--- src/rtl/abl_pkg.sv ---
// Shared definitions for the ABL/PCL address stage: op field encodings and an op builder.
// The microcode ROM generator imports this package too, so encodings live only here.
package abl_pkg;

  localparam logic [1:0] BASE_ZERO = 2'b00;
  localparam logic [1:0] BASE_ABL  = 2'b01;
  localparam logic [1:0] BASE_PCL  = 2'b10;
  localparam logic [1:0] BASE_DB   = 2'b11;

  localparam logic [1:0] ADD_ZERO  = 2'b00;
  localparam logic [1:0] ADD_REG   = 2'b01;
  localparam logic [1:0] ADD_DB    = 2'b10;
  localparam logic [1:0] ADD_M1    = 2'b11;

  localparam logic [7:0] ABL_RST_DEFAULT = 8'hFC;
  localparam logic [7:0] PCL_RST_DEFAULT = 8'h00;

  typedef struct packed {
    logic [1:0] base_sel;
    logic [1:0] add_sel;
    logic       ci;
  } abl_op_t;

  function automatic logic [4:0] make_op(input logic [1:0] base,
                                         input logic [1:0] addend,
                                         input logic       ci);
    return {base, addend, ci};
  endfunction

endpackage

--- src/rtl/abl_if.sv ---
// Bus between the microcode sequencer (master) and the ABL/PCL stage (slave).
interface abl_if;
  logic [7:0] DB;
  logic [7:0] REG;
  logic [4:0] op;
  logic       ld_pc;
  logic       inc_pc;
  logic [7:0] ADL;
  logic       CO;
  logic [7:0] ABL;
  logic [7:0] PCL;
  logic       page_cross;

  modport master (
    output DB, REG, op, ld_pc, inc_pc,
    input  ADL, CO, ABL, PCL, page_cross
  );

  modport slave (
    input  DB, REG, op, ld_pc, inc_pc,
    output ADL, CO, ABL, PCL, page_cross
  );
endinterface

--- src/rtl/abl_add8_co.sv ---
// 8-bit adder with carry-in and carry-out; shared by the address stages.
module add8_co (
  input  logic [7:0] a,
  input  logic [7:0] b,
  input  logic       ci,
  output logic [7:0] sum,
  output logic       co
);

  logic [8:0] full;

  assign full = {1'b0, a} + {1'b0, b} + {8'b0, ci};
  assign sum  = full[7:0];
  assign co   = full[8];

endmodule

--- src/rtl/abl.sv ---
// ABL/PCL next-value logic and registers. ADL/CO are combinational so ABH can chain
// its carry in the same cycle; page_cross is CO delayed one cycle for fixup microcode.
module abl
  import abl_pkg::*;
#(
  parameter logic [7:0] RST_ABL = ABL_RST_DEFAULT,
  parameter logic [7:0] RST_PCL = PCL_RST_DEFAULT
) (
  input  logic   clk,
  input  logic   RST,
  abl_if.slave   bus
);

  abl_op_t    op_s;
  logic [7:0] base;
  logic [7:0] addend;
  logic [7:0] adl;
  logic       co;

  logic [7:0] abl_d, abl_q;
  logic [7:0] pcl_d, pcl_q;
  logic       page_cross_d, page_cross_q;

  assign op_s = abl_op_t'(bus.op);

  always_comb begin
    base = 8'h00;
    unique case (op_s.base_sel)
      BASE_ZERO: base = 8'h00;
      BASE_ABL:  base = abl_q;
      BASE_PCL:  base = pcl_q;
      BASE_DB:   base = bus.DB;
    endcase
  end

  always_comb begin
    addend = 8'h00;
    unique case (op_s.add_sel)
      ADD_ZERO: addend = 8'h00;
      ADD_REG:  addend = bus.REG;
      ADD_DB:   addend = bus.DB;
      ADD_M1:   addend = 8'hFF;
    endcase
  end

  add8_co u_add (
    .a   (base),
    .b   (addend),
    .ci  (op_s.ci),
    .sum (adl),
    .co  (co)
  );

  // PCL loads from the registered ABL, so a value reaches PCL one cycle after it is on ABL.
  always_comb begin
    abl_d        = adl;
    page_cross_d = co;
    pcl_d        = pcl_q;
    if (bus.ld_pc) pcl_d = abl_q + {7'b0, bus.inc_pc};
  end

  always_ff @(posedge clk or posedge RST) begin
    if (RST) begin
      abl_q        <= RST_ABL;
      pcl_q        <= RST_PCL;
      page_cross_q <= 1'b0;
    end else begin
      abl_q        <= abl_d;
      pcl_q        <= pcl_d;
      page_cross_q <= page_cross_d;
    end
  end

  assign bus.ADL        = adl;
  assign bus.CO         = co;
  assign bus.ABL        = abl_q;
  assign bus.PCL        = pcl_q;
  assign bus.page_cross = page_cross_q;

endmodule

--- src/flat_wrapper.sv ---
// flat-port wrapper written by rule: the top's interface ports become plain ports
module abl_flat import abl_pkg::*;
#(
  parameter logic [7:0] RST_ABL = ABL_RST_DEFAULT,
  parameter logic [7:0] RST_PCL = PCL_RST_DEFAULT
)
  (clk, RST, bus_DB, bus_REG, bus_op, bus_ld_pc, bus_inc_pc, bus_ADL, bus_CO, bus_ABL, bus_PCL, bus_page_cross);
  abl_if bus_i ();
  input  logic clk;
  input  logic RST;
  input wire logic [$bits(bus_i.DB)-1:0] bus_DB;
  input wire logic [$bits(bus_i.REG)-1:0] bus_REG;
  input wire logic [$bits(bus_i.op)-1:0] bus_op;
  input wire logic [$bits(bus_i.ld_pc)-1:0] bus_ld_pc;
  input wire logic [$bits(bus_i.inc_pc)-1:0] bus_inc_pc;
  output wire logic [$bits(bus_i.ADL)-1:0] bus_ADL;
  output wire logic [$bits(bus_i.CO)-1:0] bus_CO;
  output wire logic [$bits(bus_i.ABL)-1:0] bus_ABL;
  output wire logic [$bits(bus_i.PCL)-1:0] bus_PCL;
  output wire logic [$bits(bus_i.page_cross)-1:0] bus_page_cross;
  assign bus_i.DB = bus_DB;
  assign bus_i.REG = bus_REG;
  assign bus_i.op = bus_op;
  assign bus_i.ld_pc = bus_ld_pc;
  assign bus_i.inc_pc = bus_inc_pc;
  assign bus_ADL = bus_i.ADL;
  assign bus_CO = bus_i.CO;
  assign bus_ABL = bus_i.ABL;
  assign bus_PCL = bus_i.PCL;
  assign bus_page_cross = bus_i.page_cross;
  abl #(.RST_ABL(RST_ABL), .RST_PCL(RST_PCL)) u_core (.clk(clk), .RST(RST), .bus(bus_i));
endmodule
--- config.mk ---
export PLATFORM = asap7
export DESIGN_NAME = abl_flat
export DESIGN_NICKNAME = d
export VERILOG_FILES = /design/src/rtl/abl_pkg.sv /design/src/rtl/abl_if.sv /design/src/rtl/abl_add8_co.sv /design/src/rtl/abl.sv /design/src/flat_wrapper.sv
export SDC_FILE = /design/constraint.sdc
export NUM_CORES = 1
export LEC_CHECK = 0
export BUFFER_PORTS_ARGS = -buffer_cell BUFx2_ASAP7_75t_R
export CAP_MARGIN = 10
export CORE_MARGIN = 1.5
export CORE_UTILIZATION = 47
export CORNER = TC
export CTS_CLUSTER_DIAMETER = 10
export CTS_CLUSTER_SIZE = 12
export DETAILED_ROUTE_END_ITERATION = 10
export PLACE_DENSITY_LB_ADDON = 0.3
export SYNTH_ARGS = -nofsm -noshare
export SYNTH_HDL_FRONTEND = slang
export SYNTH_SLANG_ARGS = --single-unit
--- constraint.sdc ---
# times in ps, capacitances in fF
create_clock -name clk -period 300 [get_ports clk]
set_input_delay 15 -clock clk [delete_from_list [all_inputs] [get_ports clk]]
set_output_delay 15 -clock clk [all_outputs]
set_load 2 [all_outputs]
==> impl_metrics.tcl, run 1 <==
set metrics [dict create \
    synth_top_area_share_pct 30.5 \
    yosys_warnings 1 \
    finalClockSkew_ps 4.16 \
    failed_checks "setup timing" \
    fin_crit_ps 379 \
    cts.htree.levels 1 \
    setup_viol 13 \
    yosysSeqAreaShare_pct 30.5 \
    synth.cell_area_sq_um 21.1 \
    hold_viol 0 \
    grt_pass1_wl_um 723 \
    drt-pass1-iter-count 2 \
    outcome "finished with violations" \
    pre_cts_slack_ps -29.4 \
    cts_made_buffers 3 \
    worstSetupPathType "reg -> out" \
    postSynth.asyncResetShare_pct 100 \
    wl_um 469 \
    grt_usage_pct 5.93 \
    worst_pin_slew_ps 161 \
    ys_ff_latch 17 \
    num_vias 1718 \
    clkTransAtPathRegs_ps 32 \
    wl_per_cell_um 1.57 \
    power_leakage_nw 21.3 \
    fin_crit_sh_pct 126 \
    dpl.hpwl_um 406 \
    cellPowerDensity_nw_per_um2 17000 \
    timing.final.ws_setup_ps -78.7 \
    slew_headroom_pct 49.7 \
    crit_required_ps 285 \
    core_area_sq_um 43.0 \
    fmax_mhz 2640 \
    rsz0062_at_grt "true" \
    fillCellCount 244 \
    die_w_um 9.70 \
    maxCapViolations 0 \
    die_y_um 9.70 \
    gr-total-overflow 0 \
    netlist_instances 163 \
    io_pins 51 \
    fin_util_pct 68.3 \
    seqCellArea_sq_um 6.44 \
    worst_skew_pair.late_latency_ps 45 \
    viasPerCell 5.77 \
    grt_pass1_vias 1613 \
    cts_tree "done" \
    initial_core_util_pct 49.1 \
    cp.arrival_ps 364 \
    worstRegToRegCells 9 \
    rows 24 \
    synthTopCellsByArea "DFFASRHQNx1, AO21x1, OA21x2" \
    diodes 0 \
    drt_iter0_drc 15 \
    globalplace.congestion 0.506 \
    dieArea_sq_um 94.2 \
    r2r_setup_slack_ps -9 \
    io_buffers 50 \
    r2r-end "u_core.bus.ABL[5]" \
    grt_max_degree 18 \
    root_buffer "BUFx2" \
    ant_nets 0 \
    drive_gt1_share_pct 50.4 \
    yosysTopAreaCell "DFFASRHQNx1" \
    synthDistinctLibCells 29 \
    critPathCaptureType "primary output" \
    avgSynthCellArea_sq_um 0.130 \
    hp-class "in -> async" \
    multi_input_area_sq_um 13.0 \
    area_delta_synth_final_pct 39.1 \
    crit_path_start_kind "flip-flop" \
    clk_path_buf_depth 2 \
    finalNetCount 278 \
    cts_num_sinks 17 \
    drv_slew 0 \
    ir_worst_vdd_uv 3360 \
    drcViolationCount 0 \
    path_max_fanout 2 \
    ys.flop_type "DFFASRHQNx1" \
    rr_startpoint "u_core.bus.ABL[0]" \
]
[how the worst max path moves through the flow]
| stage | depth (start not counted) | slack [ps] | to | startpoint |
|---|---|---|---|---|
| after floorplan | 9 | -22 | u_core.bus.ABL[7] | u_core.bus.ABL[0] |
| after global placement | 11 | -25 | bus_ADL[4] | u_core.bus.ABL[0] |
| after detailed placement | 11 | -29 | bus_ADL[4] | u_core.bus.ABL[0] |
| after CTS | 11 | -79 | bus_ADL[4] | u_core.bus.ABL[0] |
| after global routing | 11 | -94 | bus_ADL[4] | u_core.bus.ABL[0] |
| final | 11 | -79 | bus_ADL[4] | u_core.bus.ABL[0] |
[report_power, final]
group	internal [mW]	switching [mW]
Sequential	0.107	0.0221
Combinational	0.176	0.148
Clock	0.0242	0.0216
[critical path: stages, from the launching register on]
cell and delay (ps):
DFFASRHQNx1 66, NOR2x1 13, AO21x1 25, AOI22x1 18, FAx1 30, FAx1 35, INVx1 17, AOI21x1 13
AO21x1 21, OA21x2 24, XNOR2x2 37, BUFx6f 19
[sequential cells by signal, summed over array words and instances (netlist names)]
name	flops
u_core.bus.ABL	8
u_core.bus.PCL	8
u_core.bus.page_cross	1
[through the flow]
step                      std cells  hold slack, ps  TNS [ps]  power, mW  cell area (sq um)
final                           298            1.44      -514      0.499               29.4
after global routing            298           0.743      -676      0.519               29.4
after CTS                       295            1.48      -516      0.496               29.0
after detailed placement        288            53.2      -156      0.426               27.9
after global placement          288            52.4      -117      0.424               27.9
after floorplan                 179            31.5      -136      0.329               21.8
[synth_stat cells (all sizes together), types with 5 or more instances]
| cell type | number |
|---|---|
| AND3 | 5 |
| AO21 | 21 |
| OR3 | 5 |
| OA21 | 15 |
| BUF | 7 |
| XNOR2 | 10 |
| OAI21 | 6 |
| INV | 25 |
| XOR2 | 8 |
| DFFASRHQN | 17 |
| NOR2 | 17 |
[layout make-up]
class	count	area share (%)
Multi-Input combinational cell	113	44.2
Sequential cell	17	21.9
Timing Repair Buffer	74	21.3
Tap cell	48	4.76
Tie cell	17	2.53
Inverter	25	3.87
Clock buffer	4	1.44
[cell usage in the layout, fill, tap and decap left out]
cell and count:
BUFx6f 7, DFFASRHQNx1 17, AO21x1 21, AOI21x1 1
INVx1 22, BUFx2 46, BUFx3 24, XNOR2x2 8
XOR2x1 1, OAI21x1 6, AO22x1 4, XOR2x2 7
OR3x1 5, FAx1 2, AND2x4 1, INVx2 3
AND3x4 1, OR2x2 3, OA21x2 15, BUFx10 1
AO31x2 1, AO32x1 1, AOI22x1 2, TIEHIx1 17
XNOR2x1 2, OA31x2 2, NOR2x1 17, AND3x1 4
AND2x2 3, MAJx2 3, NAND2x1 2, NAND2x2 1
[repair_timing]
item	CTS	global route
hold buffers	1	0
resized for setup	13	3
pin swaps	7	4
hold endpoints to repair	1	0
setup buffers	2	3
endpoints found under the setup margin	13	16
[per-layer routing]
layer / part of all wire (%) / routed length, um / track usage [%] / up-vias
M1: - / - / - / 681
M2: 33 / 157 / 11.5 / 890
M3: 50 / 234 / 12.5 / 114
M4: 9.8 / 46 / 1.84 / 33
M5: 6.4 / 30 / 2.91 / 0
M6: 0 / 0 / 0 / 0
M7: 0 / 0 / 0 / -
[cell families after synthesis]
family | synth area share (%)
fa+ha+maj | 3.80
xor+xnor | 13.9
flops | 30.5
compound gates | 27.4
other cells | 0.207
simple gates | 15.6
buf+inv | 8.63
Power figures use the tool's default switching activity.
==> run 2: changes to the inputs <==
--- a/config.mk
+++ b/config.mk
@@ -7,10 +7,11 @@
 export LEC_CHECK = 0
 export BUFFER_PORTS_ARGS = -buffer_cell BUFx2_ASAP7_75t_R
 export CAP_MARGIN = 10
+export CORE_ASPECT_RATIO = 1.4
 export CORE_MARGIN = 1.5
 export CORE_UTILIZATION = 47
 export CORNER = TC
-export CTS_CLUSTER_DIAMETER = 10
+export CTS_CLUSTER_DIAMETER = 30
 export CTS_CLUSTER_SIZE = 12
 export DETAILED_ROUTE_END_ITERATION = 10
 export PLACE_DENSITY_LB_ADDON = 0.3
==> impl_metrics.tcl, run 2 (same netlist as run 1, synthesis figures left out) <==
set metrics [dict create \
    outcome "finished with violations" \
    failed_checks "setup timing" \
    die_y_um 10.9 \
    globalplace.congestion 0.507 \
    rows 28 \
    slew_headroom_pct 50.4 \
    die_w_um 8.67 \
    worst_pin_slew_ps 159 \
    initial_core_util_pct 49.8 \
    power_leakage_nw 20.0 \
    dpl-instance-area_sq_um 28.0 \
    grt_pass1_wl_um 719 \
    grt_pass1_vias 1667 \
    worst_skew_pair.late_latency_ps 44 \
    diodes 0 \
    area_delta_synth_final_pct 36.2 \
    drive_gt1_share_pct 48.6 \
    core_area_sq_um 42.5 \
    hp-class "in -> reg" \
    root_buffer "BUFx2" \
    fin_crit_sh_pct 127 \
    fin_util_pct 67.8 \
    drt_iter0_drc 38 \
    fmax_mhz 2620 \
    grt_max_degree 18 \
    crit_required_ps 285 \
    cts-hold-fix-buffers 0 \
    fin_area_sq_um 28.8 \
    clk_path_buf_depth 2 \
    fin_crit_ps 382 \
    clkTransAtPathRegs_ps 30 \
    drt-pass1-iter-count 3 \
    crit_path_start_kind "flip-flop" \
    grt_usage_pct 5.78 \
    layout_commonest_cell "BUFx2" \
    cellPowerDensity_nw_per_um2 16500 \
    io_buffers 50 \
    cts_num_sinks 17 \
    ir_worst_vdd_uv 7230 \
    viasPerCell 5.65 \
    finalClockSkew_ps 3.63 \
    cts_made_buffers 3 \
    fillCellCount 248 \
    dr_wl_m3_um 237 \
    wl_m4_um 39 \
    dpl.hpwl_um 403 \
    cts_tree "done" \
    wl_um 449 \
    timing.final.ws_setup_ps -81.8 \
    drv_slew 0 \
    m2Wirelength_um 140 \
    p_total_mw 0.476 \
    finalNetCount 273 \
    final.setup.tns_ps -532 \
    cp.arrival_ps 367 \
    setup_viol 12 \
    worstSetupPathType "reg -> out" \
    cts.htree.levels 1 \
    wl_per_cell_um 1.49 \
    multi_input_area_sq_um 12.8 \
    drcViolationCount 0 \
    gr-total-overflow 0 \
    path_max_fanout 2 \
    maxCapViolations 0 \
    dieArea_sq_um 94.7 \
    io_pins 51 \
    final_cell_mix "BUFx2, INVx1, BUFx3, AO21x1" \
    rsz0062_at_grt "true" \
    hold_viol 0 \
    ant_nets 0 \
    seqCellArea_sq_um 6.44 \
    critPathCaptureType "primary output" \
    num_vias 1702 \
]
run 2: changes by cell type in the layout (fill, tap and decap cells not counted), sizes merged:
cell  before  now
BUF       78   73
run 2: power breakdown:
part	internal, mW	switching (mW)	leakage, nW
clock network	0.0136	0.0205	0.273
registers	0.107	0.0219	2.99
logic	0.169	0.143	16.7
total	0.290	0.186	20.0
run 2: layer usage:
layer / vias up / GRT usage (%) / part of all wire [%]
M7: - / 0 / 0
M6: 0 / 0 / 0
M5: 0 / 3.25 / 7.1
M4: 36 / 1.65 / 8.7
M3: 104 / 12.9 / 53
M2: 892 / 9.96 / 31
M1: 670 / - / -
run 2: final cells by class:
class                   count  share of cell area (%)
multi-input cells         113                    44.5
flip-flops and latches     17                    22.4
repair buffers             69                    19.9
well taps                  56                    5.67
inverters                  25                    3.95
tie cells                  17                    2.58
clock buffers               4                    1.01
run 2: stage by stage:
| stage | std cells | setup WS, ps | hold slack, ps |
|---|---|---|---|
| 5_1_grt | 301 | -93.3 | 0.243 |
| 6_report | 301 | -81.8 | 0.155 |
| 3_5_place_dp | 295 | -33.8 | 53.5 |
| 2_1_floorplan | 179 | -21.7 | 31.5 |
| 3_3_place_gp | 295 | -25.9 | 52.2 |
| 4_1_cts | 301 | -81.9 | 0.0691 |
run 2: timing repair:
action,CTS,global route
setup buffers,3,1
endpoints found under the setup margin,12,14
pin swaps,7,3
gates resized for setup,12,0
hold endpoints to repair,0,0
run 2: worst max-delay path: stages, from the launching register on:
cell and delay [ps]:
DFFASRHQNx1 67, NOR2x1 13, AO21x1 26, AOI22x1 19, FAx1 30, FAx1 36, INVx1 16, AOI21x1 14
AO21x1 21, OA21x2 24, XNOR2x2 37, BUFx6f 19
run 2: worst paths after layout:
| kind | slack [ps] | cells past startpoint | from | to |
|---|---|---|---|---|
| worst min register to register | 59 | 1 | u_core.bus.PCL[1] | u_core.bus.PCL[1] |
| max in group asynchronous | 225 | 2 | RST | u_core.bus.ABL[7] |
| worst max register to register | -25 | 11 | u_core.bus.ABL[0] | u_core.bus.ABL[4] |
| worst max-delay path | -82 | 11 | u_core.bus.ABL[0] | bus_ADL[4] |
| worst min-delay path | 0.2 | 3 | bus_op[0] | u_core.bus.ABL[0] |
| min in group asynchronous | 2 | 2 | RST | u_core.bus.PCL[0] |
==> run 3: changes to the inputs <==
--- a/config.mk
+++ b/config.mk
@@ -9,7 +9,7 @@
 export CAP_MARGIN = 10
 export CORE_ASPECT_RATIO = 1.4
 export CORE_MARGIN = 1.5
-export CORE_UTILIZATION = 47
+export CORE_UTILIZATION = 56
 export CORNER = TC
 export CTS_CLUSTER_DIAMETER = 30
 export CTS_CLUSTER_SIZE = 12
==> constraint.sdc (replaced) <==
# times in ps, capacitances in fF
create_clock -name clk -period 440 [get_ports clk]
set_input_delay 22 -clock clk [delete_from_list [all_inputs] [get_ports clk]]
set_output_delay 22 -clock clk [all_outputs]
set_load 2 [all_outputs]
==> impl_metrics.tcl, run 3 (same netlist as run 1, synthesis figures left out) <==
set metrics [dict create \
    outcome "finished, final reports clean" \
    layout_commonest_cell "BUFx2" \
    drcViolationCount 0 \
    crit_required_ps 418 \
    worstRegToRegCells 10 \
    path_cells "NOR2x1 > AO21x1 > AOI22x1 > FAx1 > FAx1 > INVx1 > AOI21x1 > AO21x1 > OA21x2 > XNOR2x2 > BUFx2" \
    fin_area_sq_um 26.7 \
    diodes 0 \
    worst_pin_slew_ps 162 \
    pwr-share-clk_pct 7.9 \
    wl_um 460 \
    maxCapViolations 0 \
    final_cell_mix "BUFx2, INVx1, AO21x1" \
    internal_power_mw 0.175 \
    area_delta_synth_final_pct 26.3 \
    dpl.hpwl_um 403 \
    fmax_mhz 2380 \
    grt_usage_pct 6.66 \
    rsz0062_at_grt "false" \
    power_frac_seq_pct 31.2 \
    dieArea_sq_um 84.1 \
    gr-total-overflow 0 \
    io_buffers 50 \
    die_y_um 10.3 \
    setup_viol 0 \
    dpl-instance-area_sq_um 26.3 \
    worst_skew_pair.late_latency_ps 44 \
    final.setup.tns_ps 0 \
    initial_core_util_pct 58.7 \
    rows 26 \
    core_area_sq_um 36.0 \
    path_max_fanout 4 \
    cp.arrival_ps 398 \
    cpPeakStageDelay_ps 76 \
    cts_tree "done" \
    worstHoldStart "bus_ld_pc" \
    switching_share_pct 41.5 \
    root_buffer "BUFx2" \
    drt_iter0_drc 21 \
    die_w_um 8.19 \
    cpMaxStageDelayCell "DFFASRHQNx1" \
    io_pins 51 \
    clkTransAtPathRegs_ps 30 \
    crit_path_start_kind "flip-flop" \
    worstSetupPathType "reg -> out" \
    min_path_cells 2 \
    cellPowerDensity_nw_per_um2 11200 \
    finalClockSkew_ps 3.66 \
    ir_worst_vdd_uv 4240 \
    drt-pass1-iter-count 2 \
    drv_slew 0 \
    fillCellCount 198 \
    hold_viol 0 \
    cts_num_sinks 17 \
    r2r_setup_slack_ps 103 \
    cts.htree.levels 1 \
    grt_max_degree 21 \
    clk_path_buf_depth 2 \
    fin_crit_sh_pct 95.4 \
    critPathCaptureType "primary output" \
    r2r-end "u_core.bus.page_cross" \
    hp-class "in -> reg" \
    p_switching_mw 0.124 \
    rr_startpoint "u_core.bus.ABL[0]" \
    globalplace.congestion 0.529 \
    slew_headroom_pct 49.5 \
    grt_pass1_vias 1641 \
    wl_per_cell_um 1.65 \
    viasPerCell 5.83 \
    power_leakage_nw 17.2 \
    ant_nets 0 \
    num_vias 1627 \
    worst_hold_slack_ps 6.04 \
    p_total_mw 0.298 \
    finalNetCount 255 \
    cts_made_buffers 3 \
    drive_gt1_share_pct 44.5 \
    worstHoldEndpoint "u_core.bus.PCL[1]" \
    fin_crit_ps 420 \
    comb_power_share_pct 60.8 \
    grt_pass1_wl_um 729 \
]
-- run 3: changes by cell type in the layout (fill, tap and decap cells not counted), sizes merged --
cell | previous run | this run
BUF | 73 | 55
-- run 3: worst max-delay path by stage --
| stage | start | end | slack (ps) | cells after the start |
|---|---|---|---|---|
| floorplan | u_core.bus.ABL[0] | bus_ADL[4] | 108 | 10 |
| global placement | bus_op[4] | bus_ADL[4] | 80 | 12 |
| detailed placement | bus_op[4] | bus_ADL[4] | 69 | 12 |
| CTS | u_core.bus.ABL[0] | bus_ADL[4] | 15 | 11 |
| global route | u_core.bus.ABL[0] | bus_ADL[4] | 3 | 11 |
| finish | u_core.bus.ABL[0] | bus_ADL[4] | 20 | 11 |
-- run 3: area by class of cell --
cell class / count / area (sq um) / share of cell area (%)
Tie cell: 17 / 0.744 / 2.79
Timing Repair Buffer: 51 / 3.73 / 14.0
Inverter: 25 / 1.14 / 4.26
Clock buffer: 4 / 0.292 / 1.09
Sequential cell: 17 / 6.44 / 24.2
Tap cell: 52 / 1.52 / 5.68
Multi-Input combinational cell: 113 / 12.8 / 48.0
-- run 3: power by group through the flow --
stage	registers (mW)	logic, mW	clock network [mW]
5_1_grt	0.0950	0.191	0.0255
2_1_floorplan	0.0922	0.132	0
3_3_place_gp	0.0944	0.179	0
4_1_cts	0.0934	0.182	0.0236
6_report	0.0932	0.181	0.0237
3_5_place_dp	0.0950	0.182	0
-- run 3: layer usage --
layer	part of all wire, %	up-vias	track usage, %	wire (um)
M1	-	634	-	-
M2	31	861	12.6	144
M3	53	101	14.5	244
M4	8.9	31	1.41	41
M5	6.3	0	3.58	29
M6	0	0	0	0
M7	0	-	0	0
-- run 3: per-stage QoR --
stage | std cells | utilization, % | setup slack (ps)
after floorplan | 179 | - | 108
after global placement | 274 | 73.0 | 80.1
after detailed placement | 274 | 73.0 | 69.5
after CTS | 278 | 73.8 | 15.1
after global routing | 279 | 74.1 | 2.68
final | 279 | 74.1 | 20.0
-- run 3: worst max-delay path, delay by kind of cell (launching register included) --
| kind | cells | cell delay [ps] |
|---|---|---|
| AO/OA/AOI/OAI | 5 | 108 |
| XOR/XNOR | 1 | 36 |
| adder cells (fa/ha/maj) | 2 | 72 |
| buffers and inverters | 2 | 41 |
| flip-flops | 1 | 76 |
| AND/OR/NAND/NOR | 1 | 19 |
-- run 3: repair_timing --
| item | 4_1_cts | 5_1_grt |
|---|---|---|
| setup buffers | 0 | 1 |
| hold buffers | 0 | 0 |
| setup endpoints to repair | 0 | 1 |
| gates resized for setup | 0 | 0 |
